[config.mk]
export PLATFORM = asap7
export DESIGN_NAME = uart_tx
export DESIGN_NICKNAME = d
export VERILOG_FILES = /design/src/rtl/uart_tx.sv
export SDC_FILE = /design/constraint.sdc
export NUM_CORES = 1
export LEC_CHECK = 0
export ABC_AREA = 1
export BUFFER_PORTS_ARGS = -buffer_cell BUFx2_ASAP7_75t_R
export CORE_ASPECT_RATIO = 1.1
export CORE_MARGIN = 3
export CORE_UTILIZATION = 25
export CORNER = TC
export CTS_CLUSTER_DIAMETER = 15
export DETAILED_ROUTE_END_ITERATION = 8
export SETUP_SLACK_MARGIN = 15.0
export SYNTH_ARGS = -nofsm -noshare
export SYNTH_HDL_FRONTEND = slang
export SYNTH_SLANG_ARGS = --single-unit
[constraint.sdc]
# times in ps, capacitances in fF
create_clock -name clk -period 440 [get_ports clk]
set_clock_uncertainty 5 [all_clocks]
set_input_delay 110 -clock clk [delete_from_list [all_inputs] [get_ports clk]]
set_output_delay 110 -clock clk [all_outputs]
set_load 10 [all_outputs]
[src/rtl/uart_tx.sv]
// UART transmit serializer: start bit, DATA_BITS data bits LSB first, optional parity, stop bit(s).
// Bit period is latched from `baudrate` when a byte is accepted (0 is treated as 1).
module uart_tx #(
    parameter int unsigned DATA_BITS  = 8,
    parameter int unsigned PARITY_EN  = 0,
    parameter int unsigned PARITY_ODD = 0,
    parameter int unsigned STOP_BITS  = 1
) (
    input  logic                 clk,
    input  logic                 rst,
    input  logic [15:0]          baudrate,
    input  logic [DATA_BITS-1:0] data,
    input  logic                 valid,
    output logic                 ready,
    output logic                 dataline,
    output logic                 busy
);

    localparam int unsigned BW = $clog2(DATA_BITS);
    localparam logic [BW-1:0] LAST_DATA = BW'(DATA_BITS - 1);
    localparam logic [BW-1:0] LAST_STOP = BW'(STOP_BITS - 1);

    typedef enum logic [2:0] {
        IDLE,
        START,
        DATA,
        PARITY,
        STOP
    } state_t;

    state_t               state_q;
    logic [15:0]          period_q;
    logic [15:0]          period_d;
    logic [15:0]          cnt_q;
    logic [15:0]          cnt_d;
    logic [BW-1:0]        bit_q;
    logic [DATA_BITS-1:0] shift_q;
    logic                 parity_q;
    logic                 parity_d;
    logic                 ready_q;
    logic                 dataline_q;
    logic                 busy_q;
    logic                 bit_end;

    always_comb begin
        period_d = (baudrate == 16'd0) ? 16'd1 : baudrate;
        parity_d = (^data) ^ (PARITY_ODD != 0);
        bit_end  = (cnt_q == period_q - 16'd1);
        cnt_d    = bit_end ? '0 : cnt_q + 16'd1;
    end

    always_ff @(posedge clk or negedge rst) begin
        if (!rst) begin
            state_q    <= IDLE;
            period_q   <= '0;
            cnt_q      <= '0;
            bit_q      <= '0;
            shift_q    <= '0;
            parity_q   <= 1'b0;
            ready_q    <= 1'b0;
            dataline_q <= 1'b1;
            busy_q     <= 1'b0;
        end else begin
            case (state_q)
                IDLE: begin
                    // ready_q gates acceptance, so the first edge after reset only raises ready
                    ready_q    <= 1'b1;
                    dataline_q <= 1'b1;
                    busy_q     <= 1'b0;
                    if (valid && ready_q) begin
                        state_q    <= START;
                        shift_q    <= data;
                        period_q   <= period_d;
                        parity_q   <= parity_d;
                        cnt_q      <= '0;
                        bit_q      <= '0;
                        dataline_q <= 1'b0;
                        busy_q     <= 1'b1;
                        ready_q    <= 1'b0;
                    end
                end
                START: begin
                    cnt_q <= cnt_d;
                    if (bit_end) begin
                        state_q    <= DATA;
                        dataline_q <= shift_q[0];
                    end
                end
                DATA: begin
                    cnt_q <= cnt_d;
                    if (bit_end) begin
                        if (bit_q == LAST_DATA) begin
                            bit_q <= '0;
                            if (PARITY_EN != 0) begin
                                state_q    <= PARITY;
                                dataline_q <= parity_q;
                            end else begin
                                state_q    <= STOP;
                                dataline_q <= 1'b1;
                            end
                        end else begin
                            bit_q      <= bit_q + 1'b1;
                            shift_q    <= shift_q >> 1;
                            dataline_q <= shift_q[1];
                        end
                    end
                end
                PARITY: begin
                    cnt_q <= cnt_d;
                    if (bit_end) begin
                        state_q    <= STOP;
                        dataline_q <= 1'b1;
                    end
                end
                STOP: begin
                    cnt_q <= cnt_d;
                    if (bit_end) begin
                        if (bit_q == LAST_STOP) begin
                            state_q <= IDLE;
                            bit_q   <= '0;
                            busy_q  <= 1'b0;
                            ready_q <= 1'b1;
                        end else begin
                            bit_q <= bit_q + 1'b1;
                        end
                    end
                end
                default: state_q <= IDLE;
            endcase
        end
    end

    assign ready    = ready_q;
    assign dataline = dataline_q;
    assign busy     = busy_q;

endmodule

## After elaboration in Yosys (flattened, before gate mapping)

Index checks and enable logic that the tools add are counted.

| operators by class | value |
|---|---|
| eq/ne operators | 14 |
| multiply operators | 0 |
| bitwise logic cells | 0 |
| muxes and demuxes | 35 |
| add/subtract/negate cells | 3 |
| shift operators | 0 |
| div/mod/pow operators | 0 |
| reduce and logical (&&, ||, !) cells | 17 |
| order comparisons | 0 |

Operators with widths:

| operator | count |
|---|---|
| 16-bit 2-to-1 mux | 3 |
| 3-bit 2-to-1 mux | 12 |
| 16-bit case mux with 2 select lines | 1 |
| 8-bit 2-to-1 mux | 3 |
| 16-bit by 1-bit adder with 16-bit output (second input constant) | 1 |
| 16-bit == test | 1 |
| 16-bit zero test | 1 |
| 2-bit != test (second input constant) | 8 |
| 8-bit case mux with 2 select lines | 1 |
| 16-bit by 1-bit subtractor with 16-bit output (second input constant) | 1 |
| 3-bit case mux with 5 select lines | 1 |
| 4-bit AND reduction | 3 |
| 1-bit 2-to-1 mux | 10 |
| 3-bit case mux with 3 select lines | 1 |
| 7-bit AND reduction | 1 |
| 3-bit by 2-bit == test with 1-bit output (second input constant) | 2 |
| 3-bit == test (second input constant) | 2 |
| 3-bit zero test | 2 |
| 2-bit nonzero test | 3 |
| 1-bit case mux with 2 select lines | 2 |
| 1-bit case mux with 4 select lines | 1 |
| 2-bit AND reduction | 2 |
| 4-bit nonzero test | 1 |
| 4-bit OR reduction | 1 |
| 5 further kinds | 5 |

| storage, ports and cells | value |
|---|---|
| memories kept | 0 |
| latch bits | 0 |
| word-level logic and storage cells | 77 |
| register bits | 49 |
| bits in read-only memories | 0 |
| input bits | 27 |
| memory bits (writable) | 0 |
| output and inout port bits | 3 |

## Depth between registers and ports, before layout

Gate-level depths: netlist (run 1).

| logic depth | value |
|---|---|
| depth after elaboration | 4 |
| depth in mapped cells | 16 |
| depth with buffers taken out | 14 |

## Worst setup path before layout (run 1)

No wires, ideal clock.

| timing | value |
|---|---|
| path type | reg2reg |
| start | register period_q[1] |
| end | register shift_q[6] |
| buffers on the path | 1 |
| period minus slack after synthesis | 399.3 ps |
| setup slack | 40.7 ps |
| cell stages (with the launch flop) | 15 |
| data arrival time | 366.8 ps |
| library setup time | 27.5 ps |
| data required time | 407.5 ps |
| cells stage by stage | DFFASRHQNx1 -> NAND2x2 -> NOR2x2 -> NAND2x2 -> NOR2x1 -> NAND2x1 -> NAND3x1 -> AOI21x1 -> NAND3x1 -> OAI21x1 -> NAND2x2 -> NOR2x2 -> BUFx6f -> NAND2x1 -> OAI21x1 |

| on the way | value |
|---|---|
| word-level cells in the longest chain between the ends | 4 |

RTL lines:

| element | line | RTL |
|---|---|---|
| start: declaration | 32 | `logic [15:0] period_q;` |
| start signal: assignment | 73 | `period_q <= period_d;` |
| 16-bit by 1-bit subtractor with 16-bit output | 48 | `bit_end = (cnt_q == period_q - 16'd1);` |
| 16-bit == test | 48 |  |
| 2-bit != test (no line) | n/a |  |
| 4-bit AND reduction (no line) | n/a |  |
| end signal: assignment | 72 | `shift_q <= data;` |
| end signal: assignment | 103 | `shift_q <= shift_q >> 1;` |
| end: declaration | 37 | `logic [DATA_BITS-1:0] shift_q;` |

No other way between the ends.
A chain may end at the register's enable or synchronous reset.

## Worst setup path in the final report (run 1)

| timing | value |
|---|---|
| start | register period_q[0] |
| end | register state_q[1] |

| on the way | value |
|---|---|
| word-level cells in the longest chain between the ends | 4 |
| elaborated cells on any way between the ends | 7 |

RTL lines:

| element | line | RTL |
|---|---|---|
| 16-bit by 1-bit subtractor with 16-bit output * | 48 |  |
| 16-bit == test * | 48 |  |
| 2-bit != test (no line) | n/a |  |
| 7-bit AND reduction (no line) * | n/a |  |
| end signal: assignment | 54 | `state_q <= IDLE;` |
| end signal: assignment | 71 | `state_q <= START;` |
| end signal: assignment | 85 | `state_q <= DATA;` |
| end: declaration | 31 | `state_t state_q;` |

Every way passes the cells marked *; elsewhere a longest branch is shown, timed or not.

==> results of run 1 <==
==> cell usage after synthesis <==
library cell and n:
NOR2x1 55, INVx1 53, NAND2x1 52, DFFASRHQNx1 49, OAI21x1 33, AOI21x1 23, XOR2x2 22, AO21x1 21
AND2x2 13, AND3x1 13, NAND3x1 13, OA21x2 12, OAI22x1 9, OR3x1 9, BUFx2 8, XNOR2x2 8
NAND2x2 7, NOR2x2 7, NOR3x1 6, OR4x1 4, OR5x1 4, BUFx3 3, BUFx6f 2, OA211x2 2
OR2x2 2, AND5x1 1, AO32x1 1, TIEHIx1 1
==> state kept, by name, summed over array words and instances, names as in the netlist <==
| name | flops |
|---|---|
| bit_q | 3 |
| busy | 1 |
| cnt_q | 16 |
| dataline | 1 |
| period_q | 16 |
| ready | 1 |
| shift_q | 8 |
| state_q | 3 |
==> report_power, final <==
part | switching [mW] | internal (mW)
combinational | 0.00799 | 0.00439
sequential | 0 | 0.0986
clock | 0.0410 | 0.0303
==> layout make-up <==
class,count,area [sq um]
fill,1018,154
sequential,49,18.6
multi-input combinational,318,35.1
clock buffer,6,0.714
timing repair buffer,49,4.04
tap,114,3.32
inverter,53,2.32
tie,49,2.14
==> final timing paths <==
check                                 start          to  cells past startpoint
worst max-delay path            period_q[0]  state_q[1]                     14
worst min-delay path                    rst    bit_q[0]                      1
worst max register to register  period_q[0]  state_q[1]                     14
worst min register to register     dataline    dataline                      1
max in group asynchronous               rst    cnt_q[2]                      2
min in group clk                   dataline    dataline                      1
==> critical path: stages, from the launching register on <==
cell         delay (ps)
DFFASRHQNx1          79
NAND2x2              26
NOR2x2               29
NAND2x2              31
NOR2x1               30
NAND2x1              28
AOI21x1              15
OAI21x1              18
NOR2x1               16
NAND3x1              19
NAND2x1              24
INVx1                16
NOR2x1               29
AOI21x1              21
NOR2x1               14
==> per-stage QoR <==
| step | setup slack (ps) | util, % |
|---|---|---|
| 2_1_floorplan | 40.7 | - |
| 3_3_place_gp | 21.7 | 29.3 |
| 3_5_place_dp | 14.9 | 29.3 |
| 4_1_cts | 15.9 | 29.7 |
| 5_1_grt | 13.2 | 30.1 |
| 6_report | 33.3 | 30.1 |
==> per-layer routing <==
layer	global-route usage, %	vias to the layer above	wire (um)
M4	1.34	25	98
M2	6.35	2196	430
M6	0	0	0
M1	-	1542	-
M5	0.795	0	28
M7	0	-	0
M3	7.13	146	649
==> kinds of logic after synthesis <==
family,share of synthesized area (%)
AND/OR/NAND/NOR,32.9
AO/OA/AOI/OAI,19.8
buffers and inverters,6.08
flip-flops,32.7
XOR/XNOR,8.47
other,0.0770
==> timing repair <==
item / 4_1_cts / 5_1_grt
setup buffers: 2 / 4
endpoints found under the setup margin: 2 / 13
pin swaps: 1 / 3
resized for setup: 0 / 3
gates cloned: 0 / 1
==> run metrics, run 1 <==
Core Region=220 sq um; DR vias=slightly below 4000; Cell Area, Synth=56.8 sq um; CTS tree=done; clock latency reported for the late side of the worst-skew pair=59 ps; Area growth syn-to-layout=16.5%; Ant. Diodes=0; final hold violation count=0; drt wl/cell=around 1.9 um; final non-filler cell total=approximately 640; Initial Utilization=about a quarter; sequential element share of the synthesized area=between 30 and 40%; Final Cell Area=between 60 and 70 sq um; # setup viols final=0; Worst Path Arrival=between 400 and 500 ps; synth top area cells=DFFASRHQNx1 33%, NOR2x1 8.5%, NAND2x1 8.0%; CP Capture Type=register; startpoint types=register; clk slew on worst S/H paths=29 ps; power per cell area=2760 mW/mm^2; Least-Margin Pin Slew=around 140 ps; drt drc=0; most common cell after layout, fill and taps aside=NOR2x1; global-route wire length before repair=1.89 mm; pin count of the biggest net entering global routing=37; Sink Count=49; Die X=~20 um; Synth Instances=roughly 430; initial drt markers=71; Max-Cap Viols=0; hpwl dp=roughly 1000 um; worst hold path type=in2async; drt first pass iters=2; post-layout net count=around 550; GR Util All Layers=between 3 and 4%; die area=~440 sq um; Rows=57; Seq cells post-synth=49; setup_tns=0 ps; vias in the first global route=3757; total power draw=approximately 0.18 mW; Synth area leader=DFFASRHQNx1; Max Buffers Root-to-Sink=2; final wirelength=1.21 mm; fraction of final layout cells sized beyond drive strength 1=approximately 25%; Placement Cell Area=around 65 sq um; hold_ws=between 40 and 50 ps; vias per cell=6.13; I/O pin count=30; Die Ht=roughly 22 um; commonest cells after routing, fill and taps aside=56 x NOR2x1, 53 x INVx1, 50 x NAND2x1, 49 x DFFASRHQNx1, 49 x TIEHIx1; yosys warns=1; Critical Path RT=slightly below 500 ps; hold-fix buffer count after cts=0; worst-path maximum fanout=7; Root Buffer=BUFx4; top-area cell type share of the netlist area=between 30% and 40%; syn_area_per_cell=roughly 0.13 sq um; Lkg Pwr=between 50 and 60 nW; final slew viol count=0; status=completed; remaining global-route overflow=0; Distinct cells, synth=28; Reg2Reg Setup Slack=around 33 ps; fmax=approximately 2500 MHz; RSZ-0062 raised after global routing=yes; post-placement cell count=about 630; period utilisation layout=92.4%; Crit Path Category=reg2reg; CTS Buf Count=5; min cycle time layout=between 400 and 500 ps; Port Buf Inserts=29; H-Tree Depth=2; Max IR drop VDD=around 1.1 mV; Slew headroom=between 50% and 60%; remaining antenna violation count after routing=0; routability cong.=a little under 0.6
Power figures use the tool's default switching activity.
==> run 2: changes to the inputs <==
- ABC_AREA: 1 -> not set
==> run 2 against run 1 <==
Sequential power down 2%. Flip-flop and latch count is the same. Clock power up 4.2%. Critical path type unchanged. Critical endpoint is now shift_q[6].
==> run metrics, run 2 <==
pin count of the biggest net entering global routing=50; drt first pass iters=4; final wirelength=a little under 1 mm; clk slew on worst S/H paths=approximately 28 ps; # setup viols final=0; final slew viol count=0; initial drt markers=55; Distinct cells, synth=37; fraction of final layout cells sized beyond drive strength 1=between 20% and 30%; biggest regs=cnt_q: 16 flops, period_q: 16 flops, shift_q: 8 flops; H-Tree Depth=2; fmax=2420 MHz; Sw Share=between 20% and 30%; clock latency reported for the late side of the worst-skew pair=59 ps; Die X=roughly 19 um; Placement Cell Area=56.0 sq um; vias in the first global route=between 3000 and 4000; Synth Instances=350; syn_area_per_cell=0.141 sq um; top-count cell post-synth=DFFASRHQNx1; global-route wire length before repair=around 1.6 mm; remaining global-route overflow=0; Slew headroom=30.1%; Port Buf Inserts=29; period utilisation layout=between 90% and 100%; total power draw=around 0.18 mW; Sink Count=approximately 50; CP Capture Type=register; hold_ws=between 50 and 60 ps; Lkg Pwr=between 50 and 60 nW; internal power=between 0.1 and 0.15 mW; dpl ws=between 10 and 15 ps; Max IR drop VDD=between 1 and 1.5 mV; CTS tree=done; min cycle time layout=414 ps; Max Buffers Root-to-Sink=2; Crit Path Category=reg2reg; startpoint types=register; Async SR Flop Fraction=100%; part of the power in combinational logic=under 10%; yosys warns=1; Seq cells post-synth=approximately 50; Area growth syn-to-layout=16.4%; post-layout net count=~460; commonest cells after routing, fill and taps aside=49 x DFFASRHQNx1, 49 x TIEHIx1, 35 x AO21x1, 29 x INVx1, 29 x BUFx2; Synth area leader=DFFASRHQNx1; power per cell area=3220 mW/mm^2; die area=roughly 400 sq um; net switching power=0.0522 mW; hold-fix buffer count after cts=0; top post-synthesis cells by count=49 x DFFASRHQNx1, 35 x AO21x1, 29 x INVx1; top-area cell type share of the netlist area=between 30 and 40%; Rows=between 50 and 60; hpwl dp=a little under 800 um; GR Util All Layers=between 2 and 3%; Worst Path Arrival=approximately 450 ps; Least-Margin Pin Slew=~220 ps; setup_tns=0 ps; synth top area cells=DFFASRHQNx1 38%, XNOR2x2 7.2%, AO21x1 6.2%; final hold violation count=0; Top FF cell, synth=DFFASRHQNx1; status=completed; Root Buffer=BUFx4; RSZ-0062 raised after global routing=no; Die Ht=20.7 um; drt wl/cell=approximately 1.8 um; Core Region=roughly 190 sq um; routability cong.=about 0.54; final non-filler cell total=536; Critical Path RT=approximately 480 ps; sequential element share of the synthesized area=~38%; clock share of power=between 40% and 50%; Reg power frac=52.6%; CTS Buf Count=5; fin util=between 30% and 40%; Ant. Diodes=0; DR vias=about 3400; Initial Utilization=about a quarter; final worst slack=approximately 26 ps; Cell Area, Synth=between 40 and 50 sq um; post-placement cell count=around 520; vias per cell=6.27; Max-Cap Viols=0; drt drc=0; worst hold path type=reg2reg; worst-path maximum fanout=8; remaining antenna violation count after routing=0; Final Cell Area=57.3 sq um; I/O pin count=30
run 2: layer usage:
metal	vias up	routed length, um	GRT usage (%)
M5	0	23	0.668
M4	22	103	1.53
M6	0	0	0
M7	-	0	0
M3	132	488	6.09
M2	1874	351	5.78
M1	1334	-	-
run 2: critical path: stages, from the launching register on:
cell	delay (ps)
DFFASRHQNx1	76
AND5x2	52
AND5x1	47
XNOR2x2	37
OR5x1	59
OR4x2	61
BUFx6f	25
AO21x1	24
OAI21x1	9
run 2: cell families after synthesis:
kind of cell	Yosys count	synth area share (%)
and+or+nand+nor	127	25.0
AOI/OAI and AO/OA	95	22.2
buffers and inverters	51	6.11
DFF	49	37.8
xor gates and xnor gates	27	8.80
other	1	0.0889
run 2: repair_timing:
action	in CTS	in global routing
pin swaps	0	2
setup endpoints to repair	6	8
gates resized for setup	1	0
setup buffers	0	4
run 2: final timing paths:
kind | start | to | slack (ps) | cells after the start
hold / removal | shift_q[2] | shift_q[2] | 51 | 1
setup / recovery | period_q[2] | shift_q[6] | 26 | 8
hold reg to reg | shift_q[2] | shift_q[2] | 51 | 1
max in group asynchronous | rst | dataline | 253 | 1
min in group asynchronous | rst | shift_q[7] | 83 | 1
setup reg to reg | period_q[2] | shift_q[6] | 26 | 8
run 2: power groups by stage:
stage               Sequential [mW]  Combinational (mW)  Clock [mW]
floorplan                     0.100             0.00526           0
detailed placement            0.100              0.0128           0
global placement              0.100              0.0128           0
global route                 0.0968              0.0138      0.0800
CTS                          0.0968              0.0128      0.0764
finish                       0.0968              0.0129      0.0744
run 2: layout make-up:
| type | count | area, sq um |
|---|---|---|
| Clock buffer | 6 | 0.685 |
| Clock inverter | 2 | 0.160 |
| Fill cell | 842 | 134 |
| Inverter | 29 | 1.27 |
| Multi-Input combinational cell | 249 | 27.6 |
| Sequential cell | 49 | 18.6 |
| Tap cell | 106 | 3.09 |
| Tie cell | 49 | 2.14 |
| Timing Repair Buffer | 46 | 3.78 |
==> run 3: changes to the inputs <==
- CORE_UTILIZATION: 25 -> 60
- PLACE_DENSITY: not set -> 0.82
==> run 3 against run 2 <==
Final cell count shrank 7.1%. Sequential power shrank 0.5%. Register-to-register slack lost 7 ps. Critical path depth is the same. Die area shrank 43%. Maximum frequency shrank 1.6%. Largest cell class unchanged.
==> run metrics, run 3 (same netlist as run 2, synthesis figures left out) <==
status=completed; GR Util All Layers=~4.9%; CP Capture Type=register; biggest regs=cnt_q: 16 flops, period_q: 16 flops, shift_q: 8 flops; Initial Utilization=approximately 62%; DR vias=3506; worst-path cell chain=AND4x1, AND4x2, AO211x2, AO32x1, NOR3x1, BUFx3, OR3x1, AOI22x1; hpwl dp=just over 700 um; post-layout net count=456; Slew headroom=52.5%; Critical Path RT=472 ps; Area growth syn-to-layout=13.5%; CP delay by family, top=simple AND/OR/NAND/NOR gates; Crit Path Category=reg2reg; H-Tree Depth=2; CP max stage delay=89 ps; Reg2Reg Setup Slack=roughly 19 ps; Die X=approximately 15 um; routability cong.=approximately 0.57; Placement Cell Area=between 50 and 60 sq um; Root Buffer=BUFx2; drt drc=0; final hold violation count=0; Final Cell Area=roughly 56 sq um; Rows=34; fmax=about 2400 MHz; vias in the first global route=approximately 3200; worst-path maximum fanout=18; vias per cell=a little over 7; Max Buffers Root-to-Sink=2; drt wl/cell=roughly 1.8 um; hold endpoint=shift_q[3]; period utilisation layout=between 90% and 100%; I/O pin count=30; Core Region=just under 80 sq um; worst hold path type=reg2reg; area of the multi-input gates=between 20 and 30 sq um; Worst Path Arrival=between 400 and 500 ps; drt first pass iters=4; commonest cells after routing, fill and taps aside=49 x DFFASRHQNx1, 49 x TIEHIx1, 35 x AO21x1, 34 x BUFx2, 29 x INVx1; Die Ht=between 15 and 20 um; Max-Cap Viols=0; remaining global-route overflow=0; initial drt markers=133; final wirelength=around 910 um; CTS Buf Count=5; global-route wire length before repair=~1.5 mm; Sink Count=49; Least-Margin Pin Slew=about 150 ps; pin count of the biggest net entering global routing=34; capturing point of the worst reg2reg path=cnt_q[10]; clock latency reported for the late side of the worst-skew pair=just under 60 ps; Reg2Reg Depth=8; fillers=427; clk slew on worst S/H paths=about 45 ps; Max IR drop VDD=about 1.3 mV; RSZ-0062 raised after global routing=yes; startpoint of the worst hold path=shift_q[3]; hold-critical path depth=1; slowest stage cell on the critical path=DFFASRHQNx1; setup_tns=0 ps; crit path buf inv count=1; Worst R2R Start=period_q[8]; fraction of final layout cells sized beyond drive strength 1=between 20% and 30%; hold-fix buffer count after cts=0; Port Buf Inserts=29; final slew viol count=0; Ant. Diodes=0; startpoint types=register; min cycle time layout=421 ps; register area=~19 sq um; remaining antenna violation count after routing=0; # setup viols final=0; power per cell area=3100 mW/mm^2; CTS tree=done; die area=between 200 and 250 sq um; Lkg Pwr=roughly 50 nW
## run 3: cell types whose count changed in the layout (fill, tap and decap cells not counted)
cell / delta
BUFx2: +5
BUFx3: +3
BUFx6f: -3
BUFx4: -5
## run 3: power by group
group          leakage, nW  total (mW)  switching [mW]  internal [mW]
Sequential            8.99      0.0963               0         0.0962
Clock                0.759      0.0639          0.0426         0.0214
Combinational         39.8      0.0130         0.00813        0.00487
Total                 49.5       0.173          0.0507          0.122
## run 3: timing repair
action                     CTS  global route
setup endpoints to repair    9            16
setup buffers                3             1
pin swaps                    0             1
gates resized for setup      1             0
hold endpoints to repair     0             0
## run 3: area by class of cell
class / count / share of cell area, %
flip-flops and latches: 49 / 33.3
well taps: 68 / 3.55
tie cells: 49 / 3.84
clock buffers: 6 / 0.966
repair buffers: 46 / 6.45
inverters: 29 / 2.27
clock inverters: 2 / 0.287
multi-input cells: 249 / 49.4
## run 3: worst max path at each step
stage,from,to,cells after the start,slack [ps]
floorplan,period_q[2],shift_q[7],8,35
global placement,period_q[4],shift_q[3],8,19
detailed placement,period_q[4],shift_q[3],8,14
CTS,period_q[2],cnt_q[10],8,18
global route,period_q[4],cnt_q[14],9,9
finish,period_q[8],cnt_q[10],8,19
## run 3: per-stage QoR
step                      hold slack, ps  util [%]  total power [mW]  setup slack, ps  std cells
after floorplan                     48.6         -             0.105             34.9        398
after detailed placement            51.6      69.5             0.113             14.3        486
after global routing                50.5      70.9             0.179             8.99        498
after CTS                           49.0      70.8             0.175             17.9        497
after global placement              50.8      69.5             0.113             19.4        486
final                               48.7      70.9             0.173             19.0        498
## run 3: routing by layer
layer / GRT usage (%) / routed length [um]
M6: 0 / 0
M5: 1.73 / 41
M3: 9.38 / 442
M4: 2.27 / 109
M7: 0 / 0
M2: 10.4 / 321
